File: config.mk
export PLATFORM = ihp-sg13g2
export DESIGN_NAME = ace_dispatch_flat
export DESIGN_NICKNAME = d
export VERILOG_FILES = /design/src/rtl/ace_dispatch_if.sv /design/src/rtl/ace_dispatch.sv /design/src/flat_wrapper.sv
export SDC_FILE = /design/constraint.sdc
export NUM_CORES = 1
export LEC_CHECK = 0
export ABC_AREA = 0
export BUFFER_PORTS_ARGS = -buffer_cell sg13g2_buf_4
export CORE_MARGIN = 24
export CORE_UTILIZATION = 57
export CTS_CLUSTER_SIZE = 5
export DETAILED_ROUTE_END_ITERATION = 16
export GPL_TIMING_DRIVEN = 0
export HOLD_SLACK_MARGIN = 0.06
export PLACE_DENSITY = 0.86
export SYNTH_ARGS = -nofsm -noshare
export SYNTH_HDL_FRONTEND = slang
export SYNTH_SLANG_ARGS = --single-unit
File: constraint.sdc
create_clock -name clock -period 2.6 [get_ports clock]
set_clock_uncertainty 0.1 [all_clocks]
set_input_delay 0.26 -clock clock [delete_from_list [all_inputs] [get_ports clock]]
set_output_delay 0.26 -clock clock [all_outputs]
set_load 0.05 [all_outputs]
File: src/rtl/ace_dispatch_if.sv
// rtl/ace_dispatch_if.sv - decoder-group, reservation-station and exception signals of ace_dispatch
interface ace_dispatch_if #(
    parameter int UOP_W = 28
);
    logic [3:0]       dec_vld_i;
    logic [UOP_W-1:0] dec_uop0_i;
    logic [UOP_W-1:0] dec_uop1_i;
    logic [UOP_W-1:0] dec_uop2_i;
    logic [UOP_W-1:0] dec_uop3_i;
    logic [3:0]       dec_rs_id_i;
    logic [3:0]       dec_illegal_i;
    logic             dec_rdy_o;
    logic             rs0_vld_o;
    logic [UOP_W-1:0] rs0_uop_o;
    logic             rs1_vld_o;
    logic [UOP_W-1:0] rs1_uop_o;
    logic             rs0_crd_ret_i;
    logic             rs1_crd_ret_i;
    logic             excp_o;
    logic [1:0]       excp_slot_o;

    modport master (
        output dec_vld_i, dec_uop0_i, dec_uop1_i, dec_uop2_i, dec_uop3_i,
        output dec_rs_id_i, dec_illegal_i, rs0_crd_ret_i, rs1_crd_ret_i,
        input  dec_rdy_o, rs0_vld_o, rs0_uop_o, rs1_vld_o, rs1_uop_o,
        input  excp_o, excp_slot_o
    );

    modport slave (
        input  dec_vld_i, dec_uop0_i, dec_uop1_i, dec_uop2_i, dec_uop3_i,
        input  dec_rs_id_i, dec_illegal_i, rs0_crd_ret_i, rs1_crd_ret_i,
        output dec_rdy_o, rs0_vld_o, rs0_uop_o, rs1_vld_o, rs1_uop_o,
        output excp_o, excp_slot_o
    );
endinterface

File: src/rtl/ace_dispatch.sv
// rtl/ace_dispatch.sv - in-order dispatch of a 4-wide decoded group to two credit-tracked reservation stations
module ace_dispatch #(
    parameter int UOP_W    = 28,
    parameter int RS_DEPTH = 8,
    parameter int CRD_W    = 4
) (
    input  logic          clock,
    input  logic          reset_n,
    input  logic          flush_i,
    ace_dispatch_if.slave bus
);
    typedef enum logic [1:0] {IDLE, DISP, EXCP} state_t;

    localparam logic [CRD_W-1:0] CRD_FULL = CRD_W'(RS_DEPTH);

    state_t           state, state_nxt;
    logic [3:0]       grp_vld;
    logic [3:0]       grp_rs;
    logic [3:0]       grp_ill;
    logic [UOP_W-1:0] grp_uop [4];
    logic [1:0]       head;
    logic [CRD_W-1:0] crd0, crd1;

    logic             rs0_vld, rs1_vld, excp;
    logic [UOP_W-1:0] rs0_uop, rs1_uop;
    logic [1:0]       excp_slot;

    logic             use0, use1, excp_hit, all_done, dec_rdy, capture, scan_stop;
    logic [UOP_W-1:0] sel_uop0, sel_uop1;
    logic [2:0]       adv, idx, nxt_idx;
    logic [3:0]       run_mask;

    // Program-order scan from head: stop at the first slot that cannot go this cycle.
    always_comb begin
        scan_stop = (state != DISP);
        use0      = 1'b0;
        use1      = 1'b0;
        sel_uop0  = '0;
        sel_uop1  = '0;
        adv       = 3'd0;
        excp_hit  = 1'b0;
        idx       = 3'd0;
        for (int i = 0; i < 4; i++) begin
            idx = {1'b0, head} + 3'(i);
            if (!scan_stop) begin
                if (idx > 3'd3 || !grp_vld[idx[1:0]]) begin
                    scan_stop = 1'b1;
                end else if (grp_ill[idx[1:0]]) begin
                    scan_stop = 1'b1;
                    excp_hit  = (i == 0);
                end else if (!grp_rs[idx[1:0]]) begin
                    if (crd0 != '0 && !use0) begin
                        use0     = 1'b1;
                        sel_uop0 = grp_uop[idx[1:0]];
                        adv      = adv + 3'd1;
                    end else begin
                        scan_stop = 1'b1;
                    end
                end else begin
                    if (crd1 != '0 && !use1) begin
                        use1     = 1'b1;
                        sel_uop1 = grp_uop[idx[1:0]];
                        adv      = adv + 3'd1;
                    end else begin
                        scan_stop = 1'b1;
                    end
                end
            end
        end
        nxt_idx  = {1'b0, head} + adv;
        all_done = (nxt_idx > 3'd3) || !grp_vld[nxt_idx[1:0]];
    end

    always_comb begin
        run_mask[0] = bus.dec_vld_i[0];
        for (int i = 1; i < 4; i++) begin
            run_mask[i] = run_mask[i-1] & bus.dec_vld_i[i];
        end
    end

    always_ff @(posedge clock or negedge reset_n) begin
        if (!reset_n) begin
            state <= IDLE;
        end else begin
            state <= state_nxt;
        end
    end

    always_comb begin
        state_nxt = state;
        if (flush_i) begin
            state_nxt = IDLE;
        end else begin
            case (state)
                IDLE: if (capture) state_nxt = DISP;
                DISP: begin
                    if (excp_hit)                  state_nxt = EXCP;
                    else if (all_done && !capture) state_nxt = IDLE;
                end
                EXCP:    state_nxt = EXCP;
                default: state_nxt = IDLE;
            endcase
        end
    end

    always_comb begin
        dec_rdy = 1'b0;
        if (!flush_i) begin
            case (state)
                IDLE:    dec_rdy = 1'b1;
                DISP:    dec_rdy = !excp_hit && all_done;
                default: dec_rdy = 1'b0;
            endcase
        end
        capture = bus.dec_vld_i[0] && dec_rdy;
    end

    always_ff @(posedge clock or negedge reset_n) begin
        if (!reset_n) begin
            grp_vld <= '0;
            grp_rs  <= '0;
            grp_ill <= '0;
            head    <= 2'd0;
            for (int i = 0; i < 4; i++) grp_uop[i] <= '0;
        end else if (flush_i) begin
            grp_vld <= '0;
            head    <= 2'd0;
        end else if (capture) begin
            grp_vld    <= run_mask;
            grp_rs     <= bus.dec_rs_id_i;
            grp_ill    <= bus.dec_illegal_i;
            grp_uop[0] <= bus.dec_uop0_i;
            grp_uop[1] <= bus.dec_uop1_i;
            grp_uop[2] <= bus.dec_uop2_i;
            grp_uop[3] <= bus.dec_uop3_i;
            head       <= 2'd0;
        end else if (state == DISP && !excp_hit) begin
            if (all_done) grp_vld <= '0;
            else          head    <= nxt_idx[1:0];
        end
    end

    // A return with no dispatch saturates at full; return plus dispatch cancels out.
    always_ff @(posedge clock or negedge reset_n) begin
        if (!reset_n) begin
            crd0 <= CRD_FULL;
            crd1 <= CRD_FULL;
        end else if (flush_i) begin
            crd0 <= CRD_FULL;
            crd1 <= CRD_FULL;
        end else begin
            if (use0 && !bus.rs0_crd_ret_i)                    crd0 <= crd0 - 1'b1;
            else if (!use0 && bus.rs0_crd_ret_i && crd0 != CRD_FULL) crd0 <= crd0 + 1'b1;
            if (use1 && !bus.rs1_crd_ret_i)                    crd1 <= crd1 - 1'b1;
            else if (!use1 && bus.rs1_crd_ret_i && crd1 != CRD_FULL) crd1 <= crd1 + 1'b1;
        end
    end

    always_ff @(posedge clock or negedge reset_n) begin
        if (!reset_n) begin
            rs0_vld   <= 1'b0;
            rs1_vld   <= 1'b0;
            rs0_uop   <= '0;
            rs1_uop   <= '0;
            excp      <= 1'b0;
            excp_slot <= 2'd0;
        end else if (flush_i) begin
            rs0_vld <= 1'b0;
            rs1_vld <= 1'b0;
            excp    <= 1'b0;
        end else begin
            rs0_vld <= use0;
            rs1_vld <= use1;
            if (use0) rs0_uop <= sel_uop0;
            if (use1) rs1_uop <= sel_uop1;
            if (excp_hit) begin
                excp      <= 1'b1;
                excp_slot <= head;
            end
        end
    end

    assign bus.dec_rdy_o   = dec_rdy;
    assign bus.rs0_vld_o   = rs0_vld;
    assign bus.rs0_uop_o   = rs0_uop;
    assign bus.rs1_vld_o   = rs1_vld;
    assign bus.rs1_uop_o   = rs1_uop;
    assign bus.excp_o      = excp;
    assign bus.excp_slot_o = excp_slot;
endmodule

File: src/flat_wrapper.sv
// flat-port wrapper written by rule: the top's interface ports become plain ports
module ace_dispatch_flat 
#(
    parameter int UOP_W    = 28,
    parameter int RS_DEPTH = 8,
    parameter int CRD_W    = 4
)
  (clock, reset_n, flush_i, bus_dec_vld_i, bus_dec_uop0_i, bus_dec_uop1_i, bus_dec_uop2_i, bus_dec_uop3_i, bus_dec_rs_id_i, bus_dec_illegal_i, bus_rs0_crd_ret_i, bus_rs1_crd_ret_i, bus_dec_rdy_o, bus_rs0_vld_o, bus_rs0_uop_o, bus_rs1_vld_o, bus_rs1_uop_o, bus_excp_o, bus_excp_slot_o);
  ace_dispatch_if #(.UOP_W(UOP_W)) bus_i ();
  input  logic clock;
  input  logic reset_n;
  input  logic flush_i;
  input wire logic [$bits(bus_i.dec_vld_i)-1:0] bus_dec_vld_i;
  input wire logic [$bits(bus_i.dec_uop0_i)-1:0] bus_dec_uop0_i;
  input wire logic [$bits(bus_i.dec_uop1_i)-1:0] bus_dec_uop1_i;
  input wire logic [$bits(bus_i.dec_uop2_i)-1:0] bus_dec_uop2_i;
  input wire logic [$bits(bus_i.dec_uop3_i)-1:0] bus_dec_uop3_i;
  input wire logic [$bits(bus_i.dec_rs_id_i)-1:0] bus_dec_rs_id_i;
  input wire logic [$bits(bus_i.dec_illegal_i)-1:0] bus_dec_illegal_i;
  input wire logic [$bits(bus_i.rs0_crd_ret_i)-1:0] bus_rs0_crd_ret_i;
  input wire logic [$bits(bus_i.rs1_crd_ret_i)-1:0] bus_rs1_crd_ret_i;
  output wire logic [$bits(bus_i.dec_rdy_o)-1:0] bus_dec_rdy_o;
  output wire logic [$bits(bus_i.rs0_vld_o)-1:0] bus_rs0_vld_o;
  output wire logic [$bits(bus_i.rs0_uop_o)-1:0] bus_rs0_uop_o;
  output wire logic [$bits(bus_i.rs1_vld_o)-1:0] bus_rs1_vld_o;
  output wire logic [$bits(bus_i.rs1_uop_o)-1:0] bus_rs1_uop_o;
  output wire logic [$bits(bus_i.excp_o)-1:0] bus_excp_o;
  output wire logic [$bits(bus_i.excp_slot_o)-1:0] bus_excp_slot_o;
  assign bus_i.dec_vld_i = bus_dec_vld_i;
  assign bus_i.dec_uop0_i = bus_dec_uop0_i;
  assign bus_i.dec_uop1_i = bus_dec_uop1_i;
  assign bus_i.dec_uop2_i = bus_dec_uop2_i;
  assign bus_i.dec_uop3_i = bus_dec_uop3_i;
  assign bus_i.dec_rs_id_i = bus_dec_rs_id_i;
  assign bus_i.dec_illegal_i = bus_dec_illegal_i;
  assign bus_i.rs0_crd_ret_i = bus_rs0_crd_ret_i;
  assign bus_i.rs1_crd_ret_i = bus_rs1_crd_ret_i;
  assign bus_dec_rdy_o = bus_i.dec_rdy_o;
  assign bus_rs0_vld_o = bus_i.rs0_vld_o;
  assign bus_rs0_uop_o = bus_i.rs0_uop_o;
  assign bus_rs1_vld_o = bus_i.rs1_vld_o;
  assign bus_rs1_uop_o = bus_i.rs1_uop_o;
  assign bus_excp_o = bus_i.excp_o;
  assign bus_excp_slot_o = bus_i.excp_slot_o;
  ace_dispatch #(.UOP_W(UOP_W), .RS_DEPTH(RS_DEPTH), .CRD_W(CRD_W)) u_core (.clock(clock), .reset_n(reset_n), .flush_i(flush_i), .bus(bus_i));
endmodule
File: ihp-sg13g2_excerpts/config.mk
# Excerpt of ihp-sg13g2/config.mk
# The design's config.mk overrides what is set with ?=.
export DONT_USE_CELLS += \
sg13g2_lgcp_1 \
sg13g2_sighold \
sg13g2_slgcp_1 \
sg13g2_dfrbp_2
export IO_PLACER_V ?= Metal2
export IO_PLACER_H ?= Metal3
export CORE_MARGIN ?= 17.5
export PLACE_DENSITY ?= 0.65
export MIN_ROUTING_LAYER    ?= Metal2
export MAX_ROUTING_LAYER    ?= Metal5
File: ihp-sg13g2_excerpts/tech.lef
# Excerpt of ihp-sg13g2/lef/sg13g2_tech.lef
LAYER Metal1
  TYPE ROUTING ;
  DIRECTION HORIZONTAL ;
  PITCH 0.42 ;
  WIDTH 0.16 ;
END Metal1
LAYER Metal2
  TYPE ROUTING ;
  DIRECTION VERTICAL ;
  PITCH 0.48 ;
  WIDTH 0.20 ;
END Metal2
LAYER Metal3
  TYPE ROUTING ;
  DIRECTION HORIZONTAL ;
  PITCH 0.42 ;
  WIDTH 0.20 ;
END Metal3
LAYER Metal4
  TYPE ROUTING ;
  DIRECTION VERTICAL ;
  PITCH 0.48 ;
  WIDTH 0.20 ;
END Metal4
LAYER Metal5
  TYPE ROUTING ;
  DIRECTION HORIZONTAL ;
  PITCH 0.42 ;
  WIDTH 0.20 ;
END Metal5
# Excerpt of ihp-sg13g2/lef/sg13g2_stdcell.lef
SITE CoreSite
  CLASS CORE ;
  SIZE 0.48 BY 3.78 ;
END CoreSite
File: ihp-sg13g2_excerpts/setRC.tcl
# Excerpt of ihp-sg13g2/setRC.tcl
# kohm/um and pF/um, for estimates until the routed wires are extracted.
set_layer_rc -layer Metal2 -resistance 2.53519E-03 -capacitance 1.69121E-04
set_layer_rc -layer Metal3 -resistance 1.54329E-03 -capacitance 1.82832E-04
set_layer_rc -layer Metal4 -resistance 6.31424E-04 -capacitance 1.66454E-04
set_layer_rc -layer Metal5 -resistance 6.84051E-04 -capacitance 8.57431E-05
set_wire_rc -signal -resistance 2.07259E-03 -capacitance 1.73072E-04
set_wire_rc -clock -resistance 2.48603E-03 -capacitance 1.44812E-04
File: ihp-sg13g2_excerpts/cells.lib
/* Excerpt of the cell library that the flow read, with its values unchanged. It holds, for a
   selection of cell families, the type with the most instances after synthesis of run 1. It also
   covers part of the worst setup path after synthesis of run 1. Some of that path's arcs have their
   delay table, in full. Where several tables fit an arc's edges, the slowest sets its delay; tables
   that set no delay on this path are left out. The other tables are samples, cut to their first
   index points. Everything else is left out. */
/* ihp-sg13g2/lib/sg13g2_stdcell_typ_1p20V_25C.lib */
library (sg13g2_stdcell_typ_1p20V_25C) {
  delay_model : table_lookup;
  capacitive_load_unit (1,pf);
  leakage_power_unit : "1pW";
  time_unit : "1ns";
  voltage_unit : "1V";
  input_threshold_pct_fall : 50;
  input_threshold_pct_rise : 50;
  nom_temperature : 25;
  nom_voltage : 1.2;
  output_threshold_pct_fall : 50;
  output_threshold_pct_rise : 50;
  slew_lower_threshold_pct_fall : 20;
  slew_lower_threshold_pct_rise : 20;
  slew_upper_threshold_pct_fall : 80;
  slew_upper_threshold_pct_rise : 80;
  operating_conditions (sg13g2_stdcell_typ_1p20V_25C) {
    process : 1;
    temperature : 25;
    voltage : 1.2;
  }
  power_lut_template (POWER_7x7ds1) {
    variable_1 : input_transition_time;
    variable_2 : total_output_net_capacitance;
  }
  lu_table_template (TIMING_DELAY_7x7ds1) {
    variable_1 : input_net_transition;
    variable_2 : total_output_net_capacitance;
  }
  power_lut_template (passive_POWER_7x1ds1) {
    variable_1 : input_transition_time;
  }
  cell (sg13g2_a21oi_1) {
    area : 9.072;
    cell_leakage_power : 114.477;
    pin (Y) {
      direction : "output";
      function : "!((A1*A2)+B1)";
    }
    pin (A1) {
      direction : "input";
      capacitance : 0.00301392;
    }
    pin (A2) {
      direction : "input";
      capacitance : 0.00304949;
    }
    pin (B1) {
      direction : "input";
      capacitance : 0.00287829;
    }
  }
  cell (sg13g2_a221oi_1) {
    area : 14.5152;
    pin (Y) {
      direction : "output";
      function : "!((A1*A2)+(B1*B2)+C1)";
      timing () {
        related_pin : "A2";
        timing_sense : negative_unate;
        timing_type : combinational;
        when : "(A1 * B1 * !B2 * !C1)";
        cell_rise (TIMING_DELAY_7x7ds1) {
          index_1 ("0.0186, 0.0966, 0.174, 0.3294, 0.6408, 1.263, 2.5074");
          index_2 ("0.001, 0.0234, 0.039, 0.0648, 0.108, 0.18, 0.3");
          values ( \
            "0.118621, 0.318279, 0.455509, 0.682144, 1.06126, 1.69295, 2.74547", \
            "0.148888, 0.349803, 0.48724, 0.714417, 1.09371, 1.72585, 2.77782", \
            "0.16945, 0.373222, 0.510878, 0.738071, 1.11769, 1.74922, 2.80309", \
            "0.200227, 0.415539, 0.554807, 0.782205, 1.16219, 1.79458, 2.84683", \
            "0.241427, 0.486626, 0.633852, 0.867223, 1.24912, 1.88153, 2.93511", \
            "0.2868, 0.592015, 0.759565, 1.01333, 1.41199, 2.05194, 3.10514", \
            "0.339234, 0.742133, 0.949066, 1.24206, 1.68704, 2.36914, 3.44898" \
          );
        }
      }
    }
    pin (A1) {
      direction : "input";
      capacitance : 0.00296655;
    }
    pin (A2) {
      direction : "input";
      capacitance : 0.00300247;
    }
    pin (B1) {
      direction : "input";
      capacitance : 0.00292453;
    }
    pin (B2) {
      direction : "input";
      capacitance : 0.00302059;
    }
    pin (C1) {
      direction : "input";
      capacitance : 0.0028559;
    }
  }
  cell (sg13g2_dfrbpq_1) {
    area : 48.9888;
    cell_leakage_power : 510.516;
    pin (Q) {
      direction : "output";
      function : "IQ";
    }
    pin (CLK) {
      direction : "input";
      capacitance : 0.00276968;
      internal_power () {
        rise_power (passive_POWER_7x1ds1) {
          index_1 ("0.0186, 0.0966, 0.174");
          values ( \
            "0.0110468, 0.0106605, 0.0106869" \
          );
        }
      }
    }
    pin (D) {
      direction : "input";
      capacitance : 0.00141962;
    }
    pin (RESET_B) {
      direction : "input";
      capacitance : 0.00508666;
    }
    ff (IQ,IQN) {
      clear : "RESET_B'";
      clocked_on : "CLK";
      next_state : "D";
    }
  }
  cell (sg13g2_mux2_1) {
    area : 18.144;
    cell_leakage_power : 246.339;
    pin (X) {
      direction : "output";
      function : "(!S*A0)+(S*A1)";
      internal_power () {
        related_pin : "S";
        rise_power (POWER_7x7ds1) {
          index_1 ("0.0186, 0.0966");
          index_2 ("0.001, 0.0234, 0.039");
          values ( \
            "0.00907677, 0.00945737, 0.00948487", \
            "0.00898543, 0.00934673, 0.00940513" \
          );
        }
      }
    }
    pin (A0) {
      direction : "input";
      capacitance : 0.00278055;
    }
    pin (A1) {
      direction : "input";
      capacitance : 0.00288461;
    }
    pin (S) {
      direction : "input";
      capacitance : 0.00505031;
    }
  }
  cell (sg13g2_nand2_1) {
    area : 7.2576;
    cell_leakage_power : 81.2456;
    pin (Y) {
      direction : "output";
      function : "!(A*B)";
    }
    pin (A) {
      direction : "input";
      capacitance : 0.00288593;
    }
    pin (B) {
      direction : "input";
      capacitance : 0.00297812;
    }
  }
  cell (sg13g2_nor2_1) {
    area : 7.2576;
    cell_leakage_power : 82.9235;
    pin (Y) {
      direction : "output";
      function : "!(A+B)";
    }
    pin (A) {
      direction : "input";
      capacitance : 0.00304068;
    }
    pin (B) {
      direction : "input";
      capacitance : 0.00291906;
    }
  }
  cell (sg13g2_xor2_1) {
    area : 14.5152;
    pin (X) {
      direction : "output";
      function : "(A^B)";
      timing () {
        related_pin : "B";
        timing_sense : non_unate;
        timing_type : combinational;
        cell_rise (TIMING_DELAY_7x7ds1) {
          index_1 ("0.0186, 0.0966, 0.174, 0.3294, 0.6408, 1.263, 2.5074");
          index_2 ("0.001, 0.0234, 0.039, 0.0648, 0.108, 0.18, 0.3");
          values ( \
            "0.0503842, 0.183117, 0.273298, 0.42212, 0.670837, 1.08611, 1.77777", \
            "0.0767082, 0.215298, 0.305925, 0.455268, 0.704626, 1.11947, 1.81107", \
            "0.0917659, 0.242442, 0.334193, 0.483548, 0.733268, 1.14924, 1.83965", \
            "0.110112, 0.290423, 0.388171, 0.540913, 0.791505, 1.20698, 1.89884", \
            "0.129515, 0.36617, 0.480128, 0.647618, 0.907891, 1.32669, 2.01918", \
            "0.146347, 0.473285, 0.617567, 0.817638, 1.10967, 1.55317, 2.25524", \
            "0.167825, 0.612529, 0.808798, 1.06911, 1.42587, 1.9389, 2.69711" \
          );
        }
      }
    }
    pin (A) {
      direction : "input";
      capacitance : 0.00574527;
    }
    pin (B) {
      direction : "input";
      capacitance : 0.00513561;
    }
  }
}
# Use of the excerpt's cells after synthesis of run 1
# synth_cells_by_type
cell_type	count	area_um2
dfrbpq_1	197	9650.8
mux2_1	133	2413.2
a21oi_1	99	898.1
nor2_1	99	718.5
nand2_1	67	486.3
a221oi_1	7	101.6
xor2_1	3	43.5
types not in the excerpt (22)	234	3920.8
total	839	18232.8

# Slew, load and delay along the worst setup path after synthesis of run 1
# No wires, ideal clock.
# synth_launch
path_type	register -> register
launch_clock_arrival_ns	0.0000
# synth_path_arcs
cell_type	arc	edges	in_slew_ns	fanout	load_cap_pF	cell_delay_ns	t_out_ns
dfrbpq_1	CLK->Q	rise->rise	0.0000	1	0.0039	0.1557	0.1557
buf_4	A->X	rise->rise	0.0281	3	0.0236	0.0945	0.2501
buf_8	A->X	rise->rise	0.0410	10	0.0433	0.0833	0.3335
mux2_1	S->X	rise->fall	0.0357	2	0.0050	0.1579	0.4914
nand2b_1	A_N->Y	fall->fall	0.0413	2	0.0059	0.0931	0.5845
a221oi_1	A2->Y	fall->rise	0.0564	3	0.0084	0.1993	0.7838
a22oi_1	A2->Y	rise->fall	0.1779	1	0.0026	0.1079	0.8917
buf_2	A->X	fall->fall	0.0739	5	0.0165	0.1079	0.9996
xor2_1	B->X	fall->rise	0.0397	1	0.0098	0.1104	1.1101
mux4_1	S0->X	rise->fall	0.1094	3	0.0087	0.2664	1.3765
a21o_1	A2->X	fall->fall	0.0562	2	0.0088	0.1383	1.5148
a21oi_2	A2->Y	fall->rise	0.0452	1	0.0039	0.0689	1.5837
buf_4	A->X	rise->rise	0.0480	8	0.0357	0.1151	1.6988
buf_8	A->X	rise->rise	0.0530	10	0.0690	0.0993	1.7982
buf_8	A->X	rise->rise	0.0485	10	0.0510	0.0900	1.8882
mux2_1	S->X	rise->fall	0.0397	1	0.0014	0.1489	2.0370
# synth_capture
arrival_time_ns	2.0370
required_time_ns	2.3783
slack_ns	0.3412

==> flow_metrics.py, run 1 <==
metrics = {
    "layout": {
        "n_fill_cell": 766,
        "most-common-layout-cells": "dfrbpq_1 (195), buf_4 (193), buf_1 (145), mux2_1 (133), dlygate4sd3_1 (127)",
        "multi_input_area_um2": 7862,
        "final_common_cell": "dfrbpq_1",
        "ff_latch_area_um2": 9654,
        "drive_above_1_share_pct": 22.64,
        "nets": 1473,
        "diodes": 0,
        "final_cell_area_um2": 26480,
        "syn2layout_area_growth_pct": 45.26,
    },
    "sta": {
        "period_share_pct": 113.3,
        "max_slew_margin_pct": 78.24,
        "max_freq_ghz": 0.3394,
        "final-setup-viol-count": 162,
        "hold_viol_final": 0,
        "rsz0062_at_grt": "true",
        "final.setup.worst_slack_ps": -346.7,
        "fin_crit_ps": 2947,
        "slew_violations": 0,
        "tightest_slew_ps": 545.7,
        "whs_ps": 191.6,
        "drv_fanout": 1,
    },
    "routing": {
        "drcViolationCount": 0,
        "dr.pass1.iters": 5,
        "vias": 10670,
        "wl_metal4_um": 10980,
        "route.metal3.wl_um": 25740,
        "metal2_length_um": 30520,
        "finalWirelength_um": 67410,
        "viasPerCell": 7.918,
        "routedWlPerCell_um": 50.04,
        "drtAntennaViolNets": 0,
        "drt_iter0_drc": 1424,
    },
    "place": {
        "dpl-instance-area_um2": 21650,
        "gp_congestion": 0.5446,
        "dpl.hpwl_um": 37070,
        "place_ws_ps": -820.6,
        "port_buffers": 189,
    },
    "setup_path": {
        "end_kind": "flop",
        "crit_arrival_ps": 3110,
        "worst-setup-path-type": "reg2reg",
        "cp_max_fo": 8,
        "required_ps": 2760,
        "worstSetupStartpointType": "flop",
    },
    "clock_network": {
        "htreeDepth": 5,
        "ctsLongestPathBuffers": 3,
        "path_clk_slew_ps": 30,
        "cts_root_buf": "buf_8",
        "clk_latency_ps": 390,
        "cts_tree": "built",
        "cts_made_buffers": 49,
        "clock-sinks": 197,
    },
    "die": {
        "start_util_pct": 58.72,
        "nWellTaps": 0,
        "die-area_um2": 51460,
        "die_x_um": 226.9,
        "core_area_um2": 31050,
        "core.rowCount": 46,
        "io_pins": 191,
        "die_height_um": 226.9,
    },
    "yosys": {
        "netlist_area_um2": 18230,
        "yosys_most_used_dff": "dfrbpq_1",
        "syn_nets": 968,
        "synth-warning-count": 1,
        "synth_seq_cells": 197,
        "syn_inst": 839,
        "ys_top_cells_by_area": "dfrbpq_1 (53%), mux2_1 (13%), mux4_1 (12%)",
        "yosysTopAreaCell": "dfrbpq_1",
        "yosys.area.top_type_share_pct": 52.93,
        "syn_avg_cell_area_um2": 21.73,
        "yosysUniqueCellTypes": 29,
        "synth_seq_area_share_pct": 52.93,
    },
    "power_and_ir_drop": {
        "power_density_nw_per_um2": 386.1,
        "sw_frac_of_total_pct": 24.83,
        "p_leak_nw": 619.5,
        "seqPwrFrac_pct": 51.2,
        "p_sw_mw": 2.539,
        "p_int_mw": 7.685,
        "combPwrFrac_pct": 20.3,
        "clockPowerShare_pct": 28.5,
        "max-vdd-ir-drop_uv": 7289,
    },
    "global_routing": {
        "grt_usage_pct": 15.15,
        "grt_pass1_wl_um": 84490,
        "gr-total-overflow": 0,
        "grt_pass1_vias": 9881,
        "antenna_found_initial": 0,
        "grt_max_degree": 17,
    },
    "run_status": {
        "status": "complete, but fails checks",
        "violations": "fanout limit, setup timing",
    },
    "worst_hold_path": {
        "hold_class": "reg2reg",
    },
    "run": {
        "max_cap_viol_count": 0,
    },
}
[area by class of cell]
class	count	share of cell area, %
Clock buffer	49	5.679
Timing Repair Buffer	457	24.72
Buffer	63	3.049
Sequential cell	197	36.45
Clock inverter	5	0.1028
Multi-Input combinational cell	561	29.68
Inverter	15	0.3083
[state kept, by name (all words and copies together) (netlist names), 2 cells and up]
signal,flops
u_core.grp_uop,112
u_core.bus.rs0_uop_o,28
u_core.bus.rs1_uop_o,28
u_core.crd0,4
u_core.crd1,4
u_core.grp_ill,4
u_core.grp_rs,4
u_core.grp_vld,4
u_core.bus.excp_slot_o,2
u_core.head,2
u_core.state,2
[per-layer routing]
| layer | vias to the layer above | GRT usage, % | part of all wire [%] |
|---|---|---|---|
| Metal1 | 4263 | - | - |
| Metal2 | 5203 | 37.93 | 45 |
| Metal3 | 1151 | 20.98 | 38 |
| Metal4 | 48 | 3.986 | 16 |
| Metal5 | - | 0.006765 | 0.25 |
[worst paths after layout]
kind                                          start                  endpoint  slack [ps]  cells after the start
max                                  u_core.crd1[0]        u_core.grp_uop[72]        -350                     19
min reg2reg                u_core.bus.rs0_uop_o[12]  u_core.bus.rs0_uop_o[12]         190                      2
min in group asynchronous                   reset_n        u_core.grp_uop[32]         200                      2
min                        u_core.bus.rs0_uop_o[12]  u_core.bus.rs0_uop_o[12]         190                      2
max reg2reg                          u_core.crd1[0]        u_core.grp_uop[72]        -350                     19
max in group asynchronous                   reset_n        u_core.grp_uop[53]        1160                      6
[metrics by stage]
| stage | power [mW] | TNS [ps] | util, % | instances |
|---|---|---|---|---|
| 2_1_floorplan | 6.118 | 0 | - | 839 |
| 3_3_place_gp | 6.743 | 0 | 67.56 | 1028 |
| 3_5_place_dp | 6.839 | -65500 | 69.73 | 1121 |
| 4_1_cts | 9.755 | -17.90 | 82.54 | 1325 |
| 5_1_grt | 10.42 | -36320 | 85.30 | 1347 |
| 6_report | 10.22 | -35180 | 85.30 | 1347 |
[kinds of logic (layout without fill, tap and decap cells)]
family,Yosys count,in the layout,synth area share (%)
AO/OA/AOI/OAI,159,159,8.358
XOR/XNOR,5,5,0.3981
buffers and inverters,81,589,4.080
flip-flops,197,197,52.93
multiplexers,192,192,25.56
AND/OR/NAND/NOR,205,205,8.668
[worst max-delay path, cell delays in order (launching register included)]
cell and delay, ps:
dfrbpq_1 170, buf_1 150, or3_1 190, buf_1 130, o21ai_1 260, a221oi_1 120, a22oi_1 100, buf_2 110
buf_2 90, xor2_1 160, mux4_1 280, a21o_1 150, buf_1 80, a21oi_2 100, buf_8 120, buf_1 80
buf_2 90, buf_8 80, buf_16 80, mux2_1 170
[Yosys cell counts, types with 5 or more instances]
cell,count
nand2b_1,6
and2_1,6
buf_1,48
nand2_1,67
dfrbpq_1,197
mux4_1,59
a21o_1,9
buf_4,9
nor2b_1,8
o21ai_1,40
a221oi_1,7
mux2_1,133
nor2_1,99
nand3_1,5
buf_8,7
nor3_1,5
inv_1,15
a21oi_1,99
[power by group through the flow]
stage	clock [mW]	combinational, mW	sequential [mW]
final	2.91	2.07	5.24
after global routing	3.00	2.15	5.27
after CTS	2.78	1.84	5.14
after detailed placement	0	1.68	5.16
after global placement	0	1.60	5.14
after floorplan	0	0.684	5.43
[timing repair]
action / in CTS / in global routing
endpoints found under the setup margin: 169 / 157
hold endpoints to repair: 129 / 0
hold buffers: 127 / 0
cloned: 0 / 0
gates resized for setup: 42 / 73
setup buffers: 25 / 26
pin swaps: 8 / 11
Power figures use the tool's default switching activity.
==> run 2: changes to the inputs <==
--- a/config.mk
+++ b/config.mk
@@ -8,12 +8,13 @@
 export ABC_AREA = 0
 export BUFFER_PORTS_ARGS = -buffer_cell sg13g2_buf_4
 export CORE_MARGIN = 24
-export CORE_UTILIZATION = 57
+export CORE_UTILIZATION = 51
 export CTS_CLUSTER_SIZE = 5
 export DETAILED_ROUTE_END_ITERATION = 16
 export GPL_TIMING_DRIVEN = 0
 export HOLD_SLACK_MARGIN = 0.06
-export PLACE_DENSITY = 0.86
+export PLACE_DENSITY = 0.81
 export SYNTH_ARGS = -nofsm -noshare
 export SYNTH_HDL_FRONTEND = slang
 export SYNTH_SLANG_ARGS = --single-unit
+export TNS_END_PERCENT = 30
==> constraint.sdc (replaced) <==
create_clock -name clock -period 2.7 [get_ports clock]
set_clock_uncertainty 0.1 [all_clocks]
set_input_delay 0.27 -clock clock [delete_from_list [all_inputs] [get_ports clock]]
set_output_delay 0.27 -clock clock [all_outputs]
set_load 0.05 [all_outputs]
==> run 2 against run 1 <==
Effect of this change:
- power fell by 7.5%
- combinational power fell by 13%
- register-to-register slack improved by 460 ps
- largest power group unchanged
- via count fell by 18%
- die area rose by 9.2%
- wire length fell by 25%
- clock-buffer cell count did not move
- the flow finishes with violations (fanout limit)
- design area fell by 3.3%
- hold slack got worse by 6.8 ps
- highest routed layer unchanged
- global-route usage fell by 3.3 points
==> flow_metrics.py, run 2 (synthesis results as in run 1) <==
metrics = {
    "clock_network": {
        "cts_root_buf": "buf_8",
        "ctsLongestPathBuffers": 3,
        "path_clk_slew_ps": 30,
        "htreeDepth": 5,
        "clock-sinks": 197,
        "cts_made_buffers": 49,
        "clk_latency_ps": 370,
        "cts_tree": "built",
    },
    "sta": {
        "hold_viol_final": 0,
        "max_slew_margin_pct": 79.85,
        "final-setup-viol-count": 0,
        "period_share_pct": 97.22,
        "max_freq_ghz": 0.3810,
        "slew_violations": 0,
        "rsz0062_at_grt": "true",
        "tightest_slew_ps": 505.3,
        "whs_ps": 184.8,
        "drv_fanout": 1,
        "fin_crit_ps": 2625,
    },
    "setup_path": {
        "crit_arrival_ps": 2250,
        "r2r-end": "u_core.grp_uop[42]",
        "worst-setup-path-type": "reg2out",
        "required_ps": 2330,
        "cp_max_fo": 7,
        "cpMaxStageDelayCell": "mux4_1",
        "end_kind": "output pin",
        "worstPathCellList": "buf_1 -> inv_1 -> or4_1 -> buf_1 -> a21o_1 -> a22oi_1 -> buf_2 -> xor2_1 -> mux4_1 -> a21o_1 -> nand2_2 -> and2_1 -> buf_8",
        "r2r_cells": 17,
        "rrSetupSlack_ps": 110,
        "path_delay_family": "buffers and inverters",
        "worstSetupStartpointType": "flop",
        "critPathBufInv": 5,
        "critPathMaxStageDelay_ps": 270,
        "regToRegStartpoint": "u_core.head[1]",
    },
    "layout": {
        "nets": 1441,
        "final_cell_area_um2": 25620,
        "n_fill_cell": 1322,
        "largest_reg_flops": 112,
        "syn2layout_area_growth_pct": 40.50,
        "final_common_cell": "buf_4",
        "diodes": 0,
        "drive_above_1_share_pct": 21.14,
        "utilization_pct": 73.32,
        "regMostFlops": "u_core.grp_uop",
        "most-common-layout-cells": "buf_4 (197), dfrbpq_1 (196), buf_1 (135), mux2_1 (133), dlygate4sd3_1 (127)",
    },
    "global_routing": {
        "grt_pass1_vias": 9044,
        "antenna_found_initial": 0,
        "grt_max_degree": 17,
        "grt_usage_pct": 11.87,
        "gr-total-overflow": 0,
        "grt_pass1_wl_um": 73630,
    },
    "run": {
        "max_cap_viol_count": 0,
    },
    "die": {
        "die_x_um": 237.1,
        "die_height_um": 237.1,
        "io_pins": 191,
        "die-area_um2": 56210,
        "nWellTaps": 0,
        "core.rowCount": 49,
        "core_area_um2": 34940,
        "start_util_pct": 52.18,
    },
    "power_and_ir_drop": {
        "p_leak_nw": 855.9,
        "power_density_nw_per_um2": 369.1,
        "total_power_mw": 9.455,
        "max-vdd-ir-drop_uv": 5875,
    },
    "worst_hold_path": {
        "hold_class": "reg2reg",
        "hold_depth": 2,
        "hold_start": "u_core.bus.rs0_uop_o[10]",
        "holdPathEnd": "u_core.bus.rs0_uop_o[10]",
    },
    "place": {
        "dpl.hpwl_um": 36790,
        "port_buffers": 189,
        "dpl-instance-area_um2": 21640,
        "gp_congestion": 0.5240,
    },
    "routing": {
        "drcViolationCount": 0,
        "drtAntennaViolNets": 0,
        "finalWirelength_um": 50720,
        "vias": 8740,
        "routedWlPerCell_um": 38.57,
        "drt_iter0_drc": 643,
        "dr.pass1.iters": 5,
        "viasPerCell": 6.646,
    },
    "run_status": {
        "violations": "fanout limit",
        "status": "complete, but fails checks",
    },
}
==> run 2: changes by cell type in the layout (fill, tap and decap cells not counted), moves of 4 or more <==
cell,before,now
buf_1,145,135
buf_16,34,18
buf_4,193,197
buf_2,18,9
==> run 2: worst max-delay path by stage <==
stage	start	endpoint	slack (ps)	cells after the start
2_1_floorplan	u_core.head[0]	u_core.grp_uop[13]	440	15
3_3_place_gp	u_core.head[1]	u_core.grp_uop[50]	160	15
3_5_place_dp	u_core.head[0]	u_core.grp_uop[52]	-760	18
4_1_cts	u_core.head[0]	bus_dec_rdy_o	-70	15
5_1_grt	u_core.crd1[0]	bus_dec_rdy_o	-40	13
6_report	u_core.head[1]	bus_dec_rdy_o	80	13
==> run 2: worst min-delay path, delay by kind of cell, from the launching register on <==
kind               cells  cell delay [ps]
and+or+nand+nor        1               40
AOI/OAI and AO/OA      1               40
DFF                    1              180
==> run 2: repair_timing <==
item,4_1_cts,5_1_grt
endpoints found under the hold margin,128,0
hold buffers,127,0
resized for setup,33,16
endpoints found under the setup margin,151,138
pin swaps,4,9
setup buffers,7,9
==> run 2: routing by layer <==
layer	routed length, µm	vias to the layer above	track usage, %	part of all wire (%)
Metal5	12	-	0	0.024
Metal4	2803	6	0.9248	5.5
Metal3	21750	351	18.06	43
Metal2	26150	4194	29.87	52
Metal1	-	4189	-	-
==> run 2: stage by stage <==
stage,setup slack (ps),setup TNS (ps),std cells
after floorplan,441.2,0,839
after global placement,158.8,0,1028
after detailed placement,-761.0,-56060,1119
after CTS,-69.39,-69.39,1307
after global routing,-44.45,-47.11,1315
final,75.07,0,1315
==> run 2: layout make-up <==
type,count,area (µm²),area share [%]
Buffer,65,656.8,2.564
Inverter,15,81.65,0.3187
Multi-Input combinational cell,561,7842,30.61
Timing Repair Buffer,423,5853,22.85
Clock inverter,5,27.22,0.1062
Sequential cell,197,9653,37.68
Clock buffer,49,1504,5.872
==> run 2: where the power goes <==
group | internal, mW | switching [mW]
Combinational | 0.904 | 0.904
Clock | 1.77 | 0.926
Sequential | 4.67 | 0.283
Total | 7.34 | 2.11
==> run 3: changes to the inputs <==
--- a/config.mk
+++ b/config.mk
@@ -8,12 +8,13 @@
 export ABC_AREA = 0
 export BUFFER_PORTS_ARGS = -buffer_cell sg13g2_buf_4
 export CORE_MARGIN = 24
-export CORE_UTILIZATION = 51
+export CORE_UTILIZATION = 52
+export CTS_BUF_LIST = sg13g2_buf_4 sg13g2_buf_8
 export CTS_CLUSTER_SIZE = 5
 export DETAILED_ROUTE_END_ITERATION = 16
 export GPL_TIMING_DRIVEN = 0
 export HOLD_SLACK_MARGIN = 0.06
-export PLACE_DENSITY = 0.81
+export PLACE_DENSITY = 0.83
 export SYNTH_ARGS = -nofsm -noshare
 export SYNTH_HDL_FRONTEND = slang
 export SYNTH_SLANG_ARGS = --single-unit
==> run 3 against run 2 <==
Effect of this change:
- the run still ends with fanout limit unresolved
- core utilization increased by 0.51 points
- sequential power about the same
- power decreased by 5.5%
- sequential cell count unchanged
- via count increased by 1.3%
- highest routed layer unchanged
- sequential share of layout area increased by 0.82 points
- maximum frequency about the same
- clock power decreased by 18%
- critical endpoint is now u_core.grp_uop[44]
- design area decreased by 2.1%
==> flow_metrics.py, run 3 (synthesis results as in run 1) <==
metrics = {
    "setup_path": {
        "crit_arrival_ps": 2720,
        "required_ps": 2790,
        "end_kind": "flop",
        "worst-setup-path-type": "reg2reg",
        "worstSetupStartpointType": "flop",
        "cp_max_fo": 8,
    },
    "routing": {
        "route.metal3.wl_um": 20850,
        "vias": 8853,
        "metal2_length_um": 25820,
        "finalWirelength_um": 50710,
        "dr.pass1.iters": 4,
        "routedWlPerCell_um": 38.74,
        "viasPerCell": 6.763,
        "drtAntennaViolNets": 0,
        "drcViolationCount": 0,
        "wl_metal4_um": 4041,
        "drt_iter0_drc": 594,
    },
    "global_routing": {
        "grt_pass1_vias": 9031,
        "gr-total-overflow": 0,
        "grt_max_degree": 17,
        "antenna_found_initial": 0,
        "grt_usage_pct": 12.06,
        "grt_pass1_wl_um": 73550,
    },
    "sta": {
        "slew_violations": 0,
        "max_slew_margin_pct": 81.35,
        "fin_crit_ps": 2626,
        "drv_fanout": 1,
        "hold_viol_final": 0,
        "tightest_slew_ps": 467.7,
        "final-setup-viol-count": 0,
        "max_freq_ghz": 0.3808,
        "period_share_pct": 97.27,
    },
    "layout": {
        "nets": 1435,
        "regMostFlops": "u_core.grp_uop",
        "syn2layout_area_growth_pct": 37.54,
        "largest_reg_flops": 112,
        "diodes": 0,
        "final_common_cell": "buf_4",
        "n_fill_cell": 1267,
        "drive_above_1_share_pct": 21.16,
        "most-common-layout-cells": "buf_4 (198), dfrbpq_1 (195), buf_1 (135), mux2_1 (133), dlygate4sd3_1 (123)",
        "instances_no_fill": 1309,
    },
    "power_and_ir_drop": {
        "total_power_mw": 8.931,
        "seqPwrFrac_pct": 55.6,
        "combPwrFrac_pct": 19.8,
        "power_density_nw_per_um2": 356.1,
        "max-vdd-ir-drop_uv": 13100,
        "p_sw_mw": 2.032,
        "p_int_mw": 6.898,
        "clockPowerShare_pct": 24.6,
        "sw_frac_of_total_pct": 22.75,
        "p_leak_nw": 816.8,
    },
    "run_status": {
        "status": "complete, but fails checks",
        "violations": "fanout limit",
    },
    "die": {
        "core_area_um2": 33970,
        "die-area_um2": 55340,
        "die_height_um": 235.3,
        "start_util_pct": 53.68,
        "die_x_um": 235.3,
        "nWellTaps": 0,
        "io_pins": 191,
        "core.rowCount": 48,
    },
    "clock_network": {
        "cts_tree": "built",
        "path_clk_slew_ps": 30,
        "htreeDepth": 5,
        "clk_latency_ps": 310,
        "clock-sinks": 197,
        "ctsLongestPathBuffers": 3,
        "cts_root_buf": "buf_8",
        "cts_made_buffers": 49,
    },
    "worst_hold_path": {
        "hold_class": "in2reg",
    },
    "place": {
        "gp_congestion": 0.5520,
        "dpl.hpwl_um": 36900,
        "port_buffers": 189,
        "post-place-cells": 1120,
    },
    "run": {
        "max_cap_viol_count": 0,
    },
}
## run 3: changes by cell type in the layout (fill, tap and decap cells not counted), sizes merged
cell / before / now
buf: 410 / 408
dlygate4sd3: 127 / 123
## run 3: final cells by class
cell class | instances | area, µm² | share of cell area [%]
buffer | 64 | 664.1 | 2.648
clock buffer | 49 | 1156 | 4.609
clock inverter | 5 | 27.22 | 0.1085
inverter | 15 | 81.65 | 0.3256
multi-input combinational | 561 | 7842 | 31.27
sequential | 197 | 9654 | 38.50
timing repair buffer | 418 | 5652 | 22.54
## run 3: what timing repair did
item                                   4_1_cts  5_1_grt
resized for setup                           27       11
hold buffers                               121        2
setup buffers                                6        8
pin swaps                                    3        4
endpoints found under the hold margin      121        2
setup endpoints to repair                  140      125
## run 3: layer usage
metal / track usage, % / part of all wire [%] / up-vias
Metal2: 30.94 / 51 / 4195
Metal1: - / - / 4183
Metal3: 17.64 / 41 / 473
Metal4: 1.213 / 8.0 / 2
Metal5: 0 / 0.014 / -
## run 3: path summary, 6_finish.rpt
kind	startpoint	endpoint	slack [ps]	cells after the start
worst max register to register	u_core.head[0]	u_core.grp_uop[44]	70	17
worst max-delay path	u_core.head[0]	u_core.grp_uop[44]	70	17
worst min-delay path	flush_i	u_core.crd1[0]	130	3
worst min register to register	u_core.bus.rs0_uop_o[20]	u_core.bus.rs0_uop_o[20]	190	2
max in group asynchronous	reset_n	u_core.grp_uop[110]	1420	5
min in group asynchronous	reset_n	u_core.crd1[2]	280	2
## run 3: power groups by stage
stage / sequential, mW / combinational [mW] / clock (mW)
floorplan: 5.23 / 0.659 / 0
finish: 4.97 / 1.77 / 2.20
CTS: 4.94 / 1.74 / 2.15
global route: 5.01 / 1.87 / 2.31
detailed placement: 4.97 / 1.61 / 0
global placement: 4.95 / 1.54 / 0
## run 3: worst max-delay path, cell delays in order (launching register included)
cell	delay [ps]
dfrbpq_2	210
buf_8	90
buf_8	80
mux4_1	240
a21o_1	130
a21o_1	130
a22oi_1	90
buf_2	100
xor2_1	140
mux4_1	270
a21o_1	150
a21oi_2	110
buf_8	110
buf_8	80
buf_8	100
buf_8	80
buf_4	130
mux2_1	180
## run 3: metrics by stage
step                instance area (µm²)  worst slack (ps)  utilization (%)  setup TNS (ps)  hold slack [ps]
finish                            25080             73.65            73.83               0            126.8
floorplan                         18230             441.2                -               0            193.7
global route                      25080            -49.32            73.83          -203.3            94.93
detailed placement                21640            -765.9            63.72          -50340            179.4
global placement                  20980             151.6            61.76               0            174.1
CTS                               24950             4.043            73.46               0            60.02
